## src/rtl/lcd_ctrl_pkg.sv

```systemverilog
// Shared definitions for the LCD controller command host.
// Holds the controller command codes, the host FSM state encoding and a
// small helper that tells legal command codes from illegal ones.
package lcd_ctrl_pkg;

  typedef logic [3:0] cmd_t;

  // Controller command codes; anything above CMD_LAST is illegal.
  localparam cmd_t WRITE       = 4'd0;
  localparam cmd_t SHIFT_UP    = 4'd1;
  localparam cmd_t SHIFT_DOWN  = 4'd2;
  localparam cmd_t SHIFT_LEFT  = 4'd3;
  localparam cmd_t SHIFT_RIGHT = 4'd4;
  localparam cmd_t MAX_OP      = 4'd5;
  localparam cmd_t MIN_OP      = 4'd6;
  localparam cmd_t AVERAGE     = 4'd7;
  localparam cmd_t ROTATE_CCW  = 4'd8;
  localparam cmd_t ROTATE_CW   = 4'd9;
  localparam cmd_t MIRROR_X    = 4'd10;
  localparam cmd_t MIRROR_Y    = 4'd11;
  localparam cmd_t CMD_LAST    = 4'd11;

  // Number of pixels in one frame write-back.
  localparam int FRAME_PIX = 64;

  // Host FSM state encoding.
  localparam logic [2:0] ST_IDLE    = 3'd0;
  localparam logic [2:0] ST_ISSUE   = 3'd1;
  localparam logic [2:0] ST_GUARD   = 3'd2;
  localparam logic [2:0] ST_WAIT    = 3'd3;
  localparam logic [2:0] ST_CAPTURE = 3'd4;
  localparam logic [2:0] ST_HALT    = 3'd5;

  function automatic logic is_legal_cmd(input cmd_t code);
    return code <= CMD_LAST;
  endfunction

endpackage

```

## src/rtl/lcd_cmd_host_if.sv

```systemverilog
// Command/write-back bus between the command host and the LCD controller.
//  busy        controller busy
//  cmd         command code to the controller
//  cmd_valid   one-cycle command strobe
//  IRAM_valid  controller pixel write strobe
//  IRAM_A      pixel write address
//  IRAM_D      pixel write data
//  done        controller frame write-back finished
// The host uses the master modport, the controller (or a model of it) the slave.
interface lcd_cmd_host_if #(parameter int PIX_W = 8);
  import lcd_ctrl_pkg::*;

  logic             busy;
  cmd_t             cmd;
  logic             cmd_valid;
  logic             IRAM_valid;
  logic [5:0]       IRAM_A;
  logic [PIX_W-1:0] IRAM_D;
  logic             done;

  modport master (
    input  busy, IRAM_valid, IRAM_A, IRAM_D, done,
    output cmd, cmd_valid
  );

  modport slave (
    output busy, IRAM_valid, IRAM_A, IRAM_D, done,
    input  cmd, cmd_valid
  );

endinterface

```

## src/rtl/cmd_fifo.sv

```systemverilog
// Synchronous command FIFO, DEPTH x WIDTH, with full/empty flags.
//  clk, reset   clock, asynchronous active-high reset (empties the FIFO)
//  wr_en        write request (honoured when not full, or full with a pop)
//  wr_data      data written
//  rd_en        pop request (honoured when not empty)
//  rd_data      head of the FIFO (show-ahead, combinational)
//  full, empty  occupancy flags
module cmd_fifo #(
  parameter int DEPTH = 16,
  parameter int WIDTH = 4
) (
  input  logic             clk,
  input  logic             reset,
  input  logic             wr_en,
  input  logic [WIDTH-1:0] wr_data,
  input  logic             rd_en,
  output logic [WIDTH-1:0] rd_data,
  output logic             full,
  output logic             empty
);

  localparam int AW = $clog2(DEPTH);

  logic [WIDTH-1:0] mem [DEPTH];
  logic [AW:0]      wr_ptr;
  logic [AW:0]      rd_ptr;
  logic             do_wr;
  logic             do_rd;

  // Pointers carry one extra wrap bit so full and empty can be told apart.
  assign empty   = (wr_ptr == rd_ptr);
  assign full    = (wr_ptr[AW] != rd_ptr[AW]) && (wr_ptr[AW-1:0] == rd_ptr[AW-1:0]);
  assign do_rd   = rd_en && !empty;
  assign do_wr   = wr_en && (!full || do_rd);
  assign rd_data = mem[rd_ptr[AW-1:0]];

  // Pointer update; a push and pop in the same cycle both take effect.
  always_ff @(posedge clk or posedge reset) begin
    if (reset) begin
      wr_ptr <= '0;
      rd_ptr <= '0;
    end else begin
      if (do_wr) wr_ptr <= wr_ptr + 1'b1;
      if (do_rd) rd_ptr <= rd_ptr + 1'b1;
    end
  end

  // Storage needs no reset; the pointers define what is valid.
  always_ff @(posedge clk) begin
    if (do_wr) mem[wr_ptr[AW-1:0]] <= wr_data;
  end

endmodule

```

## src/rtl/lcd_cmd_host.sv

```systemverilog
// Initiator side of the LCD controller command interface.
// Buffers pushed commands, issues them one at a time while honouring busy,
// and on a WRITE captures the 64-pixel write-back into a local frame buffer
// with a running checksum.
//  clk, reset   clock, asynchronous active-high reset
//  push_*       command push port (push_ready = FIFO not full)
//  bus          controller bus (master side)
//  rd_addr      frame buffer read address
//  rd_data      frame buffer data, registered, 1-cycle latency
//  frame_done   one-cycle pulse when a capture completes
//  checksum     sum of pixels captured in the current/last frame
//  pix_cnt      pixels captured in the current/last frame
//  drop_cnt     illegal codes discarded, saturating
module lcd_cmd_host
  import lcd_ctrl_pkg::*;
#(
  parameter int FIFO_DEPTH = 16,
  parameter int PIX_W      = 8
) (
  input  logic              clk,
  input  logic              reset,
  input  logic              push_valid,
  input  cmd_t              push_cmd,
  output logic              push_ready,
  lcd_cmd_host_if.master    bus,
  input  logic [5:0]        rd_addr,
  output logic [PIX_W-1:0]  rd_data,
  output logic              frame_done,
  output logic [13:0]       checksum,
  output logic [6:0]        pix_cnt,
  output logic [7:0]        drop_cnt
);

  logic [2:0]       state;
  cmd_t             fifo_head;
  logic             fifo_full;
  logic             fifo_empty;
  logic             push_acc;
  logic             push_legal;
  logic             pop;
  logic             cap_wr;
  logic             cap_exit;
  logic [PIX_W-1:0] frame_mem [FRAME_PIX];

  assign push_ready = !fifo_full;
  assign push_acc   = push_valid && push_ready;
  assign push_legal = push_acc && is_legal_cmd(push_cmd);
  assign pop        = (state == ST_IDLE) && !fifo_empty && !bus.busy;
  assign cap_wr     = (state == ST_CAPTURE) && bus.IRAM_valid;
  // The write that brings the count to 64 ends the frame in the same cycle.
  assign cap_exit   = (state == ST_CAPTURE) &&
                      (bus.done || (cap_wr && pix_cnt == 7'(FRAME_PIX - 1)));

  cmd_fifo #(.DEPTH(FIFO_DEPTH), .WIDTH(4)) u_fifo (
    .clk     (clk),
    .reset   (reset),
    .wr_en   (push_legal),
    .wr_data (push_cmd),
    .rd_en   (pop),
    .rd_data (fifo_head),
    .full    (fifo_full),
    .empty   (fifo_empty)
  );

  // Issue sequencing and frame capture. cmd_valid is raised on the way into
  // ISSUE so it is high for exactly the ISSUE cycle; GUARD and WAIT keep
  // consecutive strobes well apart even if busy rises late.
  always_ff @(posedge clk or posedge reset) begin
    if (reset) begin
      state         <= ST_IDLE;
      bus.cmd       <= WRITE;
      bus.cmd_valid <= 1'b0;
      frame_done    <= 1'b0;
      checksum      <= '0;
      pix_cnt       <= '0;
    end else begin
      bus.cmd_valid <= 1'b0;
      frame_done    <= 1'b0;
      case (state)
        ST_IDLE: begin
          if (pop) begin
            bus.cmd       <= fifo_head;
            bus.cmd_valid <= 1'b1;
            state         <= ST_ISSUE;
          end
        end
        ST_ISSUE: state <= ST_GUARD;
        ST_GUARD: state <= ST_WAIT;
        ST_WAIT: begin
          if (bus.cmd == WRITE) begin
            checksum <= '0;
            pix_cnt  <= '0;
            state    <= ST_CAPTURE;
          end else if (!bus.busy) begin
            state <= ST_IDLE;
          end
        end
        ST_CAPTURE: begin
          if (cap_wr) begin
            checksum <= checksum + 14'(bus.IRAM_D);
            pix_cnt  <= pix_cnt + 7'd1;
          end
          if (cap_exit) begin
            frame_done <= 1'b1;
            state      <= bus.done ? ST_HALT : ST_IDLE;
          end
        end
        ST_HALT: state <= ST_HALT;
        default: state <= ST_IDLE;
      endcase
    end
  end

  // Illegal codes are counted only when the push is actually accepted.
  always_ff @(posedge clk or posedge reset) begin
    if (reset) begin
      drop_cnt <= '0;
    end else if (push_acc && !is_legal_cmd(push_cmd) && drop_cnt != 8'hFF) begin
      drop_cnt <= drop_cnt + 8'd1;
    end
  end

  // Frame buffer write port; duplicate addresses simply overwrite.
  always_ff @(posedge clk) begin
    if (cap_wr) frame_mem[bus.IRAM_A] <= bus.IRAM_D;
  end

  // Registered read port; a read racing a write to the same address sees the old value.
  always_ff @(posedge clk or posedge reset) begin
    if (reset) rd_data <= '0;
    else       rd_data <= frame_mem[rd_addr];
  end

endmodule

```

## src/flat_wrapper.sv

```systemverilog
// flat-port wrapper written by rule: the top's interface ports become plain ports
module lcd_cmd_host_flat import lcd_ctrl_pkg::*;
#(
  parameter int FIFO_DEPTH = 16,
  parameter int PIX_W      = 8
)
  (clk, reset, push_valid, push_cmd, push_ready, rd_addr, rd_data, frame_done, checksum, pix_cnt, drop_cnt, bus_busy, bus_IRAM_valid, bus_IRAM_A, bus_IRAM_D, bus_done, bus_cmd, bus_cmd_valid);
  lcd_cmd_host_if #(.PIX_W(PIX_W)) bus_i ();
  input  logic clk;
  input  logic reset;
  input  logic push_valid;
  input  cmd_t push_cmd;
  output logic push_ready;
  input  logic [5:0] rd_addr;
  output logic [PIX_W-1:0] rd_data;
  output logic frame_done;
  output logic [13:0] checksum;
  output logic [6:0] pix_cnt;
  output logic [7:0] drop_cnt;
  input wire logic [$bits(bus_i.busy)-1:0] bus_busy;
  input wire logic [$bits(bus_i.IRAM_valid)-1:0] bus_IRAM_valid;
  input wire logic [$bits(bus_i.IRAM_A)-1:0] bus_IRAM_A;
  input wire logic [$bits(bus_i.IRAM_D)-1:0] bus_IRAM_D;
  input wire logic [$bits(bus_i.done)-1:0] bus_done;
  output wire logic [$bits(bus_i.cmd)-1:0] bus_cmd;
  output wire logic [$bits(bus_i.cmd_valid)-1:0] bus_cmd_valid;
  assign bus_i.busy = bus_busy;
  assign bus_i.IRAM_valid = bus_IRAM_valid;
  assign bus_i.IRAM_A = bus_IRAM_A;
  assign bus_i.IRAM_D = bus_IRAM_D;
  assign bus_i.done = bus_done;
  assign bus_cmd = bus_i.cmd;
  assign bus_cmd_valid = bus_i.cmd_valid;
  lcd_cmd_host #(.FIFO_DEPTH(FIFO_DEPTH), .PIX_W(PIX_W)) u_core (.clk(clk), .reset(reset), .push_valid(push_valid), .push_cmd(push_cmd), .push_ready(push_ready), .bus(bus_i), .rd_addr(rd_addr), .rd_data(rd_data), .frame_done(frame_done), .checksum(checksum), .pix_cnt(pix_cnt), .drop_cnt(drop_cnt));
endmodule
```

## config.mk

```make
export PLATFORM = asap7
export DESIGN_NAME = lcd_cmd_host_flat
export DESIGN_NICKNAME = d
export VERILOG_FILES = /design/src/rtl/lcd_ctrl_pkg.sv /design/src/rtl/lcd_cmd_host_if.sv /design/src/rtl/cmd_fifo.sv /design/src/rtl/lcd_cmd_host.sv /design/src/flat_wrapper.sv
export SDC_FILE = /design/constraint.sdc
export NUM_CORES = 1
export LEC_CHECK = 0
export ABC_AREA = 1
export BUFFER_PORTS_ARGS = -buffer_cell BUFx2_ASAP7_75t_R
export CAP_MARGIN = 20
export CORE_ASPECT_RATIO = 1.75
export CORE_MARGIN = 1.5
export CORE_UTILIZATION = 43
export CORNER = TC
export DETAILED_ROUTE_END_ITERATION = 8
export GPL_TIMING_DRIVEN = 0
export PLACE_DENSITY_LB_ADDON = 0.08
export SLEW_MARGIN = 30
export SYNTH_ARGS = -nofsm -noshare
export SYNTH_HDL_FRONTEND = slang
export SYNTH_SLANG_ARGS = --single-unit
```

## constraint.sdc

```tcl
# times in ps, capacitances in fF
create_clock -name clk -period 430 [get_ports clk]
set_input_delay 43 -clock clk [delete_from_list [all_inputs] [get_ports clk]]
set_output_delay 43 -clock clk [all_outputs]
set_load 0.5 [all_outputs]
```

# ---- After elaboration in Yosys (flattened, before gate mapping)
# Memory sizes are Yosys's and may differ from the RTL's. A register that Yosys moved wholly into a read port is not among the register bits.
# Cells that the tools add are included.
# Widths: inputs -> output; s select.
dict set report word_totals {
  ff_bits 44
  mem_bits_rw 576
  input_bits 30
  wordCells 75
  n_memories 2
}
dict set report classes {
  addsub 5
  order_cmp 1
  n_eq_ne 15
  n_mux 20
  n_reduce_logical 24
}
# name depth width rd rd_ports_with_merged_regs write_ports line
set memory_table {}
lappend memory_table {u_core.frame_mem 64 8 1 1 1 lcd_cmd_host.sv:43} ;# logic [PIX_W-1:0] frame_mem [FRAME_PIX];
lappend memory_table {u_core.u_fifo.mem 16 4 1 1 1 cmd_fifo.sv:24} ;# logic [WIDTH-1:0] mem [DEPTH];
# op n
set op_table {}
lappend op_table {{$mux 14} 2}
lappend op_table {{$pmux 14 s2} 1}
lappend op_table {{$pmux 3 s6} 1}
lappend op_table {{$mux 3} 5}
lappend op_table {{$add 14x8->14} 1}
lappend op_table {{$mux 7} 2}
lappend op_table {{$pmux 7 s2} 1}
lappend op_table {{$logic_and 1x1->1} 12}
lappend op_table {{$add 5x1->5 const B} 2}
lappend op_table {{$add 8x1->8 const B} 1}
lappend op_table {{$mux 1} 8}
lappend op_table {{$ne 8x8->1 const B} 1}
lappend op_table {{$add 7x1->7 const B} 1}
lappend op_table {{$eq 7x6->1 const B} 1}
lappend op_table {{$eq 3x2->1 const B} 2}
lappend op_table {{$eq 3x3->1 const B} 2}
lappend op_table {{$ne 2x1->1 const B} 3}
lappend op_table {{$reduce_and 3->1} 2}
lappend op_table {{$eq 5x5->1} 1}
lappend op_table {{$eq 4x4->1} 1}
lappend op_table {{$le 4x4->1 const B} 1}
lappend op_table {{$logic_not 1->1} 4}
lappend op_table {{$logic_not 4->1} 1}
lappend op_table {{$eq 3x1->1 const B} 1}
lappend op_table {{7 further kinds} 8}

# ---- Logic depth before layout (Yosys ltp)
# Gate-level depths: netlist of run 1.
dict set report depth {
  ltp_word 9
  depth_mapped 11
}

# ---- By module
# From an unflattened synthesis of run 1, not the netlist that was laid out.
dict set report hier_totals {
  cells_unflattened 3776
  area_unflattened_um2 492.877
}
# mod instances cells_each area_per_inst_um2 seq_area_each_um2
set by_module_without_submodules {}
lappend by_module_without_submodules {lcd_cmd_host 1 3209 417.936 166.737}
lappend by_module_without_submodules {cmd_fifo 1 567 74.941 22.453}

# ---- Least setup slack after synthesis of run 1
# OpenSTA, ideal clock, no wires.
dict set report synth_path {
  path_type {flip-flop to flip-flop}
  from {reg u_core.state[2]}
  to {reg u_core.pix_cnt[5]}
  setup_time_ps 18.8
  t_arrival_ps 331.2
  t_required_ps 411.2
  slack_ps 80.0
  path_stages_with_launch 10
  path_buffers 1
  period_less_slack_ps 350.0
  cell_sequence {DFFASRHQNx1 > INVx1 > AND3x1 > BUFx5 > NAND2x1 > NAND2x1 > INVx2 > OR3x1 > AOI21x1 > AND2x2}
}
dict set report synth_via {
  elab_chain_cells 4
}
# item line
set synth_lines {}
lappend synth_lines {{start: declaration} lcd_cmd_host.sv:34} ;# logic [2:0] state;
lappend synth_lines {{start signal: assignment} lcd_cmd_host.sv:105} ;# state <= bus.done ? ST_HALT : ST_IDLE;
lappend synth_lines {{$eq 3x3->1} {lcd_cmd_host.sv:49, lcd_cmd_host.sv:79}}
lappend synth_lines {{$logic_and 1x1->1} lcd_cmd_host.sv:49} ;# assign cap_wr = (state == ST_CAPTURE) && bus.IRAM_valid;
lappend synth_lines {{$ne 2x1->1 (no source line)} -}
lappend synth_lines {{$reduce_and 3->1 (no source line)} -}
lappend synth_lines {{end signal: assignment} lcd_cmd_host.sv:101} ;# pix_cnt <= pix_cnt + 7'd1;
lappend synth_lines {{end: declaration} lcd_cmd_host.sv:30} ;# output logic [6:0] pix_cnt,
# Parallel ways exist; a longest one is shown, timed or not.
# A chain may end at the register's enable or synchronous reset.

# ---- Worst setup path in the final report of run 1
dict set report layout_path {
  from {reg u_core.state[2]}
  to {mem u_core.frame_mem[48][5]}
}
dict set report layout_via {
  elab_chain_cells 4
}
# item line
set layout_lines {}
lappend layout_lines {{$eq 3x3->1} lcd_cmd_host.sv:49}
lappend layout_lines {{$logic_and 1x1->1} lcd_cmd_host.sv:49}
lappend layout_lines {{$mux 1} lcd_cmd_host.sv:125} ;# if (cap_wr) frame_mem[bus.IRAM_A] <= bus.IRAM_D;
lappend layout_lines {{$mux 1 (not written as such)} lcd_cmd_host.sv:125}
lappend layout_lines {{end: declaration} lcd_cmd_host.sv:43}
# Every way passes these cells.

==> impl_results.md, run 1 <==
- Worst-Skew Late Latency: about 90 ps
- Antenna diodes: 0
- Post-DRT Antenna Nets: 0
- DRC Markers: 0
- Prevailing post-synth register cell: DFFHQNx1
- CP arrival: 486 ps
- Max clock buf depth: 3
- Area share of the largest cell type after synthesis: 34.3%
- Layout Cell Area excl Fill: 530 um^2
- Final period util: 96.8%
- #FFs+latches synth: ~630
- CP Launch Type: register
- Pre-antenna DRT Iters: 4
- Max Clk Rate: roughly 2.4 GHz
- Nets: approximately 4000
- Mapped Area: between 400 and 500 um^2
- Commonest non-fill, non-tap cell in the layout: NOR2x1
- Reg-to-Reg End: u_core.frame_mem[48][5]$_DFFE_PP_
- Layout Cells excl Fill: 4372
- Most frequent cells in the layout: 594 x NOR2x1, 576 x DFFHQNx1, 513 x OAI21x1, 451 x NAND2x1, 329 x BUFx2
- Setup violations, final: 0
- CTS Buf Count: 35
- Leakage: 455 nW
- Yosys top cell by area: DFFHQNx1
- Avg Cell Area, Syn: 0.130 um^2
- H-Tree Depth: 2
- Status: complete, no violations
- Placed Cells: 4295
- DRT iter0 DRCs: about 430
- Mapped Cells: 3764
- Crit end category: register
- Path type of the worst setup path: reg2reg
- Largest net degree at the start of global routing: 26
- Clock root cell: BUFx16f
- Final Routed Wirelength: approximately 14000 um
- Clk pin slew, worst setup/hold paths: 18 ps
- Headroom to the max-slew limit: 49.6%
- Vias in the first global route: roughly 29000
- Core area: 0.00113 mm^2
- Critical Path Start: u_core.state[2]$_DFFE_PP0P_
- Core Util, Final: 47.0%
- Placement Rows: 164
- Setup TNS: 0 ps
- Register-to-Register Path Depth: 9
- Cell Area, Placed: 509 um^2
- Gpl congestion: 0.597
- Worst-path maximum fanout: 10
- Crit path required time: 499 ps
- CTS tree: done
- Starting Density: 43.4%
- Die Y: 47.6 um
- Post-DR vias/cell: 7.57
- Register area share after synthesis: 38.7%
- Fin crit period: 416 ps
- Pwr Density: 9340 mW/mm^2
- End of the critical path: u_core.frame_mem[48][5]$_DFFE_PP_
- TritonCTS Sinks: 632
- Grt ovf: 0
- Vias: 33100
- IO Pins: 74
- Flop2flop setup slack: 14 ps
- Max Cap Viol: 0
- First-pass GRT wire length: 19700 um
- Detail Placement HPWL: between 10000 and 15000 um
- GR Util All Layers: between 10% and 20%
- Synth area leaders: DFFHQNx1 34%, OAI21x1 12%, NOR2x1 11%
- Max IR drop VDD: ~5 mV
- YS warnings: 1
- Post-Route Skew: 10.4 ps
- Ys async rst share: 8.86%
- Worst slew pin tran: 161 ps
- RSZ-0062 raised after global routing: no
- Crit Reg-Reg Startpoint: u_core.state[2]$_DFFE_PP0P_
- Post-CTS setup buffers: 0
- Hold crit path type: in2reg
- Slew Limit Fails: 0
- Unique masters post-synth: 39
- Die Wd: 28.5 um
- Final Hold Fails: 0
- Port Buffer Count: 63
- Area Growth Syn to Fin: 8.24%
- Die area: 0.00136 mm^2
- Layout cell share with drive strength beyond 1: 19.4%
- Per-cell routed wire length: 3.22 um
cells by family (layout without fill, tap and decap cells):
group / after synthesis / in the layout / synth area share (%)
compound gates: 1278 / 1278 / 29.6
simple gates: 1231 / 1231 / 23.3
flops: 632 / 632 / 38.7
buf+inv: 596 / 738 / 7.56
xor+xnor: 25 / 25 / 0.820
fa+ha+maj: 1 / 1 / 0.0417
other cells: 1 / 56 / 0.00894
worst max-delay path, cell delays in order (launching register included):
cell and delay (ps):
DFFASRHQNx1 77, INVx1 32, AND3x1 33, BUFx5 31, AND3x1 54, BUFx3 43
NAND2x1 38, BUFx3 43, NAND2x1 14, OA21x2 23
sequential cells by signal (all words and copies together), names as in the netlist:
register and count:
u_core.bus.cmd 4, u_core.bus.cmd_valid 1, u_core.checksum 14, u_core.drop_cnt 8
u_core.frame_done 1, u_core.frame_mem 512, u_core.pix_cnt 7, u_core.rd_data 8
u_core.state 3, u_core.u_fifo.mem 64, u_core.u_fifo.rd_ptr 5, u_core.u_fifo.wr_ptr 5
Yosys cell counts (12+ instances only):
master / n
INVx1: 278
AND2x2: 19
XOR2x2: 21
BUFx3: 38
AOI211x1: 121
AOI21x1: 106
NAND3x1: 67
DFFHQNx1: 576
NOR2x1: 594
BUFx2: 245
DFFASRHQNx1: 56
AND3x1: 71
OA21x2: 246
AO21x1: 276
NAND2x1: 451
OAI21x1: 513
NAND2x2: 12
how the worst min path moves through the flow:
stage                                      start                           endpoint  slack (ps)  cells after the start
3_3_place_gp   u_core.frame_mem[17][0]$_DFFE_PP_  u_core.frame_mem[17][0]$_DFFE_PP_          53                      1
5_1_grt                                 bus_done        u_core.frame_done$_DFF_PP0_           8                      4
6_report                                bus_done        u_core.frame_done$_DFF_PP0_          15                      4
2_1_floorplan                           bus_done        u_core.frame_done$_DFF_PP0_          49                      1
4_1_cts                                 bus_done        u_core.frame_done$_DFF_PP0_           6                      4
3_5_place_dp   u_core.frame_mem[17][0]$_DFFE_PP_  u_core.frame_mem[17][0]$_DFFE_PP_          53                      1
through the flow:
step	hold WS [ps]	setup slack [ps]	power [mW]
after floorplan	49.3	80.0	3.12
after global placement	52.9	12.1	3.37
after detailed placement	53.3	9.28	3.38
after CTS	5.64	9.35	4.97
after global routing	8.02	1.40	5.07
final	14.6	13.8	4.95
repair_timing:
action	4_1_cts	5_1_grt
hold buffers	16	0
hold endpoints to repair	58	0
setup endpoints to repair	0	4
resized for setup	0	1
where the power goes:
part	switching [mW]	internal, mW	total [mW]
sequential	0.0791	1.94	2.02
clock	0.659	0.974	1.63
combinational	0.833	0.460	1.29
layer usage:
layer | global-route usage (%) | wire length [um] | share of wire, % | vias to the layer above
M7 | 0.102 | 14 | 0.099 | -
M6 | 0 | 0 | 0 | 2
M5 | 2.20 | 349 | 2.5 | 2
M4 | 1.61 | 668 | 4.7 | 155
M3 | 29.6 | 8070 | 57 | 1211
M2 | 25.0 | 4980 | 35 | 19100
M1 | - | - | - | 12600
layout make-up:
type	instances	area, um^2
Tap cell	411	12.0
Buffer	308	24.3
Inverter	288	12.8
Tie cell	56	2.45
Timing Repair Buffer	81	6.34
Clock inverter	7	0.875
Fill cell	6040	597
Multi-Input combinational cell	2535	263
Clock buffer	54	18.6
Sequential cell	632	189
(Power assumes the default switching activity.)
==> run 2, diff against run 1 <==
Settings changed: ABC_AREA 1 to 0, CORE_UTILIZATION 43 to 40, SYNTH_HIERARCHICAL set to 1, SYNTH_MINIMUM_KEEP_SIZE set to 0.
==> run 2 against run 1 <==
Global-route usage is 0.42 points lower. Sequential power about the same. First-iteration DRC count grew 69%. Clock power about the same. Hold slack worse by 0.34 ps. Combinational power shrank 25%. Die area is 0.68% lower. Final area shrank 6.7%. Final cell count decreased by 4.3%. Critical path depth up 2. Highest routed layer is now M5.
==> impl_results.md, run 2 <==
- Area Growth Syn to Fin: 9.32% (was 8.24%)
- Pre-CTS setup slack: -37.6 ps (was 9.28 ps)
- H-Tree Depth: 2 (unchanged)
- Unique masters post-synth: 48 (was 39)
- Gate power share: 21.0% (was 26.1%)
- YS warnings: 34 (was 1)
- IO Pins: 74 (unchanged)
- Clock root cell: BUFx16f (unchanged)
- Max reg flops: 512 (unchanged)
- Avg Cell Area, Syn: 0.127 um^2 (was 0.130 um^2)
- Die Y: 47.5 um (was 47.6 um)
- Grt ovf: 0 (unchanged)
- Critical Path Start: u_core/u_fifo/rd_ptr[3]$_DFFE_PP0P_ (was u_core.state[2]$_DFFE_PP0P_)
- Crit end category: register (unchanged)
- Mapped Cells: 3559 (was 3764)
- Worst slew pin tran: 152 ps (was 161 ps)
- Yosys top cell by area: DFFHQNx1 (unchanged)
- M2 Wirelength: 4630 um (was 4980 um)
- Seq pwr share: 43.8% (was 40.9%)
- Most common cell in the netlist: AO21x1 (was NOR2x1)
- Max clock buf depth: 3 (unchanged)
- M4 wire len: 702 um (was 668 um)
- Cell Area, Placed: 472 um^2 (was 509 um^2)
- Prevailing post-synth register cell: DFFHQNx1 (unchanged)
- Most frequent cells in the layout: 590 x AO21x1, 576 x DFFHQNx1, 519 x NOR2x1, 335 x INVx1, 328 x NAND2x1 (was 594 x NOR2x1, 576 x DFFHQNx1, 513 x OAI21x1, 451 x NAND2x1, 329 x BUFx2)
- First-pass GRT wire length: 18900 um (was 19700 um)
- Setup violations, final: 0 (unchanged)
- Largest net degree at the start of global routing: 28 (was 26)
- GR Util All Layers: 11.9% (was 12.3%)
- Synth area leaders: DFFHQNx1 37%, AO21x1 11%, NOR2x1 10% (was DFFHQNx1 34%, OAI21x1 12%, NOR2x1 11%)
- Final period util: 96.7% (was 96.8%)
- Placement Rows: 164 (unchanged)
- Worst-path maximum fanout: 11 (was 10)
- Final worst slack: 14.1 ps (was 13.8 ps)
- Starting Density: 40.2% (was 43.4%)
- Hold slack final: 14.3 ps (was 14.6 ps)
- Layout cell share with drive strength beyond 1: 28.3% (was 19.4%)
- Largest stage delay on the critical path: 70 ps (was 77 ps)
- Port Buffer Count: 68 (was 63)
- Mapped Area: 452 um^2 (was 489 um^2)
- CP Launch Type: register (unchanged)
- Die area: 0.00135 mm^2 (was 0.00136 mm^2)
- CP arrival: 487 ps (was 486 ps)
- Vias: 32100 (was 33100)
- Worst-Skew Late Latency: 85 ps (was 89 ps)
- Core area: 0.00112 mm^2 (was 0.00113 mm^2)
- Gpl congestion: 0.621 (was 0.597)
- DRC Markers: 0 (unchanged)
- Max IR drop VDD: 4.85 mV (was 5.12 mV)
- Pre-antenna DRT Iters: 4 (unchanged)
- Max Clk Rate: 2.40 GHz (about the same)
- Psw: 1.22 mW (was 1.57 mW)
- Routed M3 length: 7980 um (was 8070 um)
- Design Power: 4.61 mW (was 4.95 mW)
- RSZ-0062 raised after global routing: no (unchanged)
- Detail Placement HPWL: 10200 um (was 10700 um)
- Crit path required time: 501 ps (was 499 ps)
- Clk network pwr share: 35.2% (was 33.0%)
- Pint: 3.39 mW (was 3.38 mW)
- Register area share after synthesis: 41.9% (was 38.7%)
- Nets: 3780 (was 3968)
- Synth cell count leaders: 590 x AO21x1, 576 x DFFHQNx1, 519 x NOR2x1, 339 x INVx1, 329 x NAND2x1 (was 594 x NOR2x1, 576 x DFFHQNx1, 513 x OAI21x1, 451 x NAND2x1, 278 x INVx1)
- Area share of the largest cell type after synthesis: 37.2% (was 34.3%)
- Vias in the first global route: 27800 (was 29300)
- Headroom to the max-slew limit: 52.4% (was 49.6%)
- Pwr Density: 9340 mW/mm^2 (about the same)
- CTS Buf Count: 34 (was 35)
- Status: complete, no violations (unchanged)
- Post-DR vias/cell: 7.68 (was 7.57)
- Layout Cell Area excl Fill: 494 um^2 (was 530 um^2)
- Leakage: 459 nW (was 455 nW)
- DRT iter0 DRCs: 733 (was 433)
- Final Routed Wirelength: 13700 um (was 14100 um)
- Fillers: 5856 (was 6040)
- Die Wd: 28.4 um (was 28.5 um)
- Setup TNS: 0 ps (unchanged)
- Switching Fraction: 26.4% (was 31.8%)
- Crit path cell chain: XNOR2x2 > AND5x2 > BUFx12f > INVx1 > AND3x4 > INVx3 > OR5x1 > AO21x1 > BUFx2 > NAND2x1 > OA21x2 (was INVx1 > AND3x1 > BUFx5 > AND3x1 > BUFx3 > NAND2x1 > BUFx3 > NAND2x1 > OA21x2)
- Path type of the worst setup path: reg2reg (unchanged)
- Post-DRT Antenna Nets: 0 (unchanged)
- Hold crit path type: in2reg (unchanged)
- Hold path start: bus_busy (was bus_done)
- Slowest CP cell: DFFASRHQNx1 (unchanged)
- Antenna diodes: 0 (unchanged)
- Commonest non-fill, non-tap cell in the layout: AO21x1 (was NOR2x1)
- Reg with most FFs: u_core/frame_mem (was u_core.frame_mem)
- Final Hold Fails: 0 (unchanged)
- Crit Reg-Reg Startpoint: u_core/u_fifo/rd_ptr[3]$_DFFE_PP0P_ (was u_core.state[2]$_DFFE_PP0P_)
- #FFs+latches synth: 632 (unchanged)
- TritonCTS Sinks: 632 (unchanged)
- CTS tree: done (unchanged)
- Per-cell routed wire length: 3.28 um (was 3.22 um)
- Ys async rst share: 8.86% (unchanged)
- Fin crit period: 416 ps (about the same)
- Slew Limit Fails: 0 (unchanged)
- Max Cap Viol: 0 (unchanged)
- Post-Route Skew: 7.75 ps (was 10.4 ps)
- Clk pin slew, worst setup/hold paths: 17 ps (was 18 ps)
==> run 2: cell types whose count changed in the layout (fill, tap and decap cells not counted), sizes merged, moves of 78 or more <==
cell	previous run	this run
OAI21	513	9
AO21	276	613
OA211	3	256
NAND2	463	330
AOI211	121	3
AOI21	106	5
OR3	4	94
AND2	19	101
OA21	246	168
==> run 2: cell families after synthesis <==
kind of cell    after synthesis  synth area share [%]
simple gates               1155                  23.3
compound gates             1097                  24.3
buf+inv                     633                  9.08
flops                       632                  41.9
xor+xnor                     35                  1.26
fa+ha+maj                     5                 0.161
other cells                   2                0.0194
==> run 2: path summary, 6_finish.rpt <==
path                                                  endpoint  slack [ps]  depth (start not counted)
setup reg to reg            u_core/u_fifo/mem[10][0]$_DFFE_PP_          14                         11
hold reg to reg            u_core/u_fifo/rd_ptr[4]$_DFFE_PP0P_          62                          1
setup / recovery            u_core/u_fifo/mem[10][0]$_DFFE_PP_          14                         11
hold / removal                     u_core/state[1]$_DFFE_PP0P_          14                          5
max in group asynchronous      u_core/checksum[10]$_DFFE_PP0P_         337                          7
min in group asynchronous  u_core/u_fifo/rd_ptr[2]$_DFFE_PP0P_          26                          5
==> run 2: repair_timing <==
item | 4_1_cts | 5_1_grt
endpoints found under the setup margin | 65 | 59
gates cloned | 0 | 0
setup buffers | 7 | 4
hold endpoints to repair | 67 | 0
hold buffers | 18 | 0
pin swaps | 0 | 1
resized for setup | 4 | 4
==> run 2: power by group through the flow <==
stage	registers, mW	clock network (mW)	logic [mW]
after floorplan	2.07	0	0.757
after global placement	2.09	0	0.932
after detailed placement	2.09	0	0.935
after CTS	2.02	1.64	0.965
after global routing	2.02	1.69	1.01
final	2.02	1.62	0.968
==> run 2: routing by layer <==
layer / track usage (%) / share of wire, % / vias up
M6: 0 / 0 / 0
M1: - / - / 12100
M2: 22.8 / 34 / 18400
M4: 1.57 / 5.1 / 189
M3: 29.4 / 58 / 1429
M7: 0 / 0 / -
M5: 2.54 / 3.1 / 0
==> run 2: area by class of cell <==
type,instances,area [um^2],share of cell area (%)
clock inverters,9,0.977,0.198
plain buffers,293,26.1,5.29
multi-input cells,2292,222,44.9
clock buffers,53,18.7,3.78
well taps,411,12.0,2.43
flip-flops and latches,632,189,38.3
tie cells,56,2.45,0.496
repair buffers,100,7.84,1.59
inverters,340,15.0,3.03
==> run 2: worst max-delay path: cells and delay by family (launching register included) <==
kind            cells  cell delay (ps)
simple gates        4              142
compound gates      2               46
flops               1               70
xor+xnor            1               42
buf+inv             4               91
==> run 2: metrics by stage <==
stage          util [%]  cells
2_1_floorplan         -   3613
3_3_place_gp       41.9   4092
3_5_place_dp       42.0   4095
4_1_cts            43.9   4182
5_1_grt            43.9   4186
6_report           43.9   4186
==> run 3, diff against run 2 <==
Settings changed: SYNTH_HIERARCHICAL 1 to unset, SYNTH_MINIMUM_KEEP_SIZE 0 to unset.
==> run 3 against run 2 <==
Setup slack better by 34 ps. First-iteration DRC count shrank 3.7%. Non-clock buffer count down 12. Clock power shrank 2%. Largest power group unchanged.
==> impl_results.md, run 3 <==
- Crit end category: register (unchanged)
- Per-cell routed wire length: 2.98 um (was 3.28 um)
- RSZ-0062 raised after global routing: no (unchanged)
- Gpl congestion: 0.605 (was 0.621)
- DRT iter0 DRCs: 706 (was 733)
- Avg Cell Area, Syn: 0.125 um^2 (was 0.127 um^2)
- Largest net degree at the start of global routing: 31 (was 28)
- Placement Rows: 163 (was 164)
- Synth area leaders: DFFHQNx1 38%, AO21x1 12%, NOR2x1 11% (was DFFHQNx1 37%, AO21x1 11%, NOR2x1 10%)
- H-Tree Depth: 2 (unchanged)
- GR Util All Layers: 11.0% (was 11.9%)
- Synth cell count leaders: 610 x AO21x1, 576 x DFFHQNx1, 565 x NOR2x1, 348 x INVx1, 301 x NAND2x1 (was 590 x AO21x1, 576 x DFFHQNx1, 519 x NOR2x1, 339 x INVx1, 329 x NAND2x1)
- Final Hold Fails: 0 (unchanged)
- Detail Placement HPWL: 9350 um (was 10200 um)
- IO Pins: 74 (unchanged)
- M2 Wirelength: 4250 um (was 4630 um)
- Vias: 30900 (was 32100)
- #FFs+latches synth: 632 (unchanged)
- Final worst slack: 48.0 ps (was 14.1 ps)
- Final Routed Wirelength: 12500 um (was 13700 um)
- Post-DR vias/cell: 7.39 (was 7.68)
- Most common cell in the netlist: AO21x1 (unchanged)
- Unique masters post-synth: 49 (was 48)
- Post-CTS setup buffers: 0 (was 7)
- Max reg flops: 512 (unchanged)
- CP Launch Type: register (unchanged)
- Antenna diodes: 0 (unchanged)
- Clk pin slew, worst setup/hold paths: 17 ps (about the same)
- First-pass GRT wire length: 17600 um (was 18900 um)
- Setup violations, final: 0 (unchanged)
- Post-DRT Antenna Nets: 0 (unchanged)
- Most frequent cells in the layout: 610 x AO21x1, 576 x DFFHQNx1, 565 x NOR2x1, 347 x INVx1, 320 x BUFx2 (was 590 x AO21x1, 576 x DFFHQNx1, 519 x NOR2x1, 335 x INVx1, 328 x NAND2x1)
- CTS tree: done (unchanged)
- CP arrival: 450 ps (was 487 ps)
- Worst slew pin tran: 112 ps (was 152 ps)
- Post-Route Skew: 9.93 ps (was 7.75 ps)
- Mapped Area: 447 um^2 (was 452 um^2)
- Multi-input gate area: 218 um^2 (was 222 um^2)
- Routed M3 length: 7200 um (was 7980 um)
- Worst-path maximum fanout: 5 (was 11)
- Max Clk Rate: 2.62 GHz (was 2.40 GHz)
- Storage element area: 189 um^2 (unchanged)
- Area share of the largest cell type after synthesis: 37.6% (was 37.2%)
- Pwr Density: 10100 mW/mm^2 (was 9340 mW/mm^2)
- Final period util: 88.8% (was 96.7%)
- Reg with most FFs: u_core.frame_mem (was u_core/frame_mem)
- Crit path required time: 498 ps (was 501 ps)
- M4 wire len: 599 um (was 702 um)
- Hold crit path type: in2reg (unchanged)
- Slew Limit Fails: 0 (unchanged)
- CTS Buf Count: 34 (unchanged)
- TritonCTS Sinks: 632 (unchanged)
- Status: complete, no violations (unchanged)
- YS warnings: 1 (was 34)
- Register area share after synthesis: 42.3% (was 41.9%)
- Max IR drop VDD: 4.53 mV (was 4.85 mV)
- Cell Area, Placed: 467 um^2 (was 472 um^2)
- Fin crit period: 382 ps (was 416 ps)
- Design Power: 4.91 mW (was 4.61 mW)
- Layout Cell Area excl Fill: 487 um^2 (was 494 um^2)
- DRC Markers: 0 (unchanged)
- Starting Density: 40.3% (was 40.2%)
- Worst-Skew Late Latency: 88 ps (was 85 ps)
- Commonest non-fill, non-tap cell in the layout: AO21x1 (unchanged)
- Mapped Cells: 3578 (was 3559)
- Layout cell share with drive strength beyond 1: 25.1% (was 28.3%)
- Ys async rst share: 8.86% (unchanged)
- Prevailing post-synth register cell: DFFHQNx1 (unchanged)
- Max Cap Viol: 0 (unchanged)
- Pre-antenna DRT Iters: 4 (unchanged)
- Grt ovf: 0 (unchanged)
- Vias in the first global route: 27600 (was 27800)
- Core area: 0.00111 mm^2 (was 0.00112 mm^2)
- Die area: 0.00134 mm^2 (was 0.00135 mm^2)
- Die Y: 47.2 um (was 47.5 um)
- Headroom to the max-slew limit: 65.1% (was 52.4%)
- Area Growth Syn to Fin: 8.86% (was 9.32%)
- Nets: 3784 (was 3780)
- Fillers: 5894 (was 5856)
- Port Buffer Count: 67 (was 68)
- Path type of the worst setup path: reg2reg (unchanged)
- Yosys top cell by area: DFFHQNx1 (unchanged)
- Pre-CTS setup slack: -33.7 ps (was -37.6 ps)
- Leakage: 430 nW (was 459 nW)
- Max clock buf depth: 3 (unchanged)
- Die Wd: 28.3 um (was 28.4 um)
- Core Util, Final: 43.9% (about the same)
- Clock root cell: BUFx16f (unchanged)
run 3: kinds of logic after synthesis:
family,share of synthesized area [%]
simple gates,25.5
compound gates,21.9
buf+inv,8.89
flops,42.3
xor+xnor,1.29
fa+ha+maj,0.134
other cells,0.00978
run 3: power breakdown:
part           total (mW)  switching, mW  internal (mW)
clock                1.58          0.645          0.933
sequential           2.18          0.151           2.03
combinational        1.15          0.553          0.599
run 3: path summary, 6_finish.rpt:
| kind | start | endpoint | slack, ps | cells after the start |
|---|---|---|---|---|
| max reg2reg | u_core.checksum[0]$_DFFE_PP0P_ | u_core.checksum[13]$_DFFE_PP0P_ | 48 | 10 |
| min in group asynchronous | reset | u_core.drop_cnt[7]$_DFFE_PP0P_ | 14 | 5 |
| max | u_core.checksum[0]$_DFFE_PP0P_ | u_core.checksum[13]$_DFFE_PP0P_ | 48 | 10 |
| min reg2reg | u_core.checksum[1]$_DFFE_PP0P_ | u_core.checksum[1]$_DFFE_PP0P_ | 58 | 1 |
| max in group asynchronous | reset | u_core.checksum[3]$_DFFE_PP0P_ | 340 | 6 |
| min | rd_addr[5] | u_core.rd_data[1]$_DFF_PP0_ | 11 | 3 |
run 3: metrics by stage:
step / setup TNS, ps / hold WS [ps] / std cells
2_1_floorplan: 0 / 51.2 / 3633
3_3_place_gp: -125 / 57.0 / 4108
3_5_place_dp: -112 / 50.9 / 4110
4_1_cts: 0 / 0.0953 / 4186
5_1_grt: 0 / 5.11 / 4186
6_report: 0 / 11.0 / 4186
run 3: layout make-up:
class | count | area share [%]
multi-input cells | 2298 | 44.8
flip-flops and latches | 632 | 38.9
plain buffers | 297 | 5.01
clock buffers | 51 | 3.66
inverters | 350 | 3.16
well taps | 408 | 2.44
repair buffers | 84 | 1.36
tie cells | 56 | 0.503
clock inverters | 10 | 0.171
run 3: routing by layer:
metal,share of wire [%],up-vias,GRT usage [%]
M1,-,12000,-
M6,0,0,0
M7,0,-,0
M2,34,17600,20.7
M3,58,1163,27.2
M4,4.8,163,1.72
M5,3.4,0,2.59
run 3: timing repair:
item / 4_1_cts / 5_1_grt
hold endpoints to repair: 66 / 0
hold buffers: 15 / 0
gates resized for setup: 0 / 0
run 3: worst max-delay path, stage by stage, from the launching register on:
cell and delay (ps):
DFFASRHQNx1 67, INVx1 24, AND2x2 29, FAx1 29, INVx1 17, MAJx2 33, AO221x1 35, OA211x2 46
OA211x2 35, XNOR2x2 29, AND2x2 19
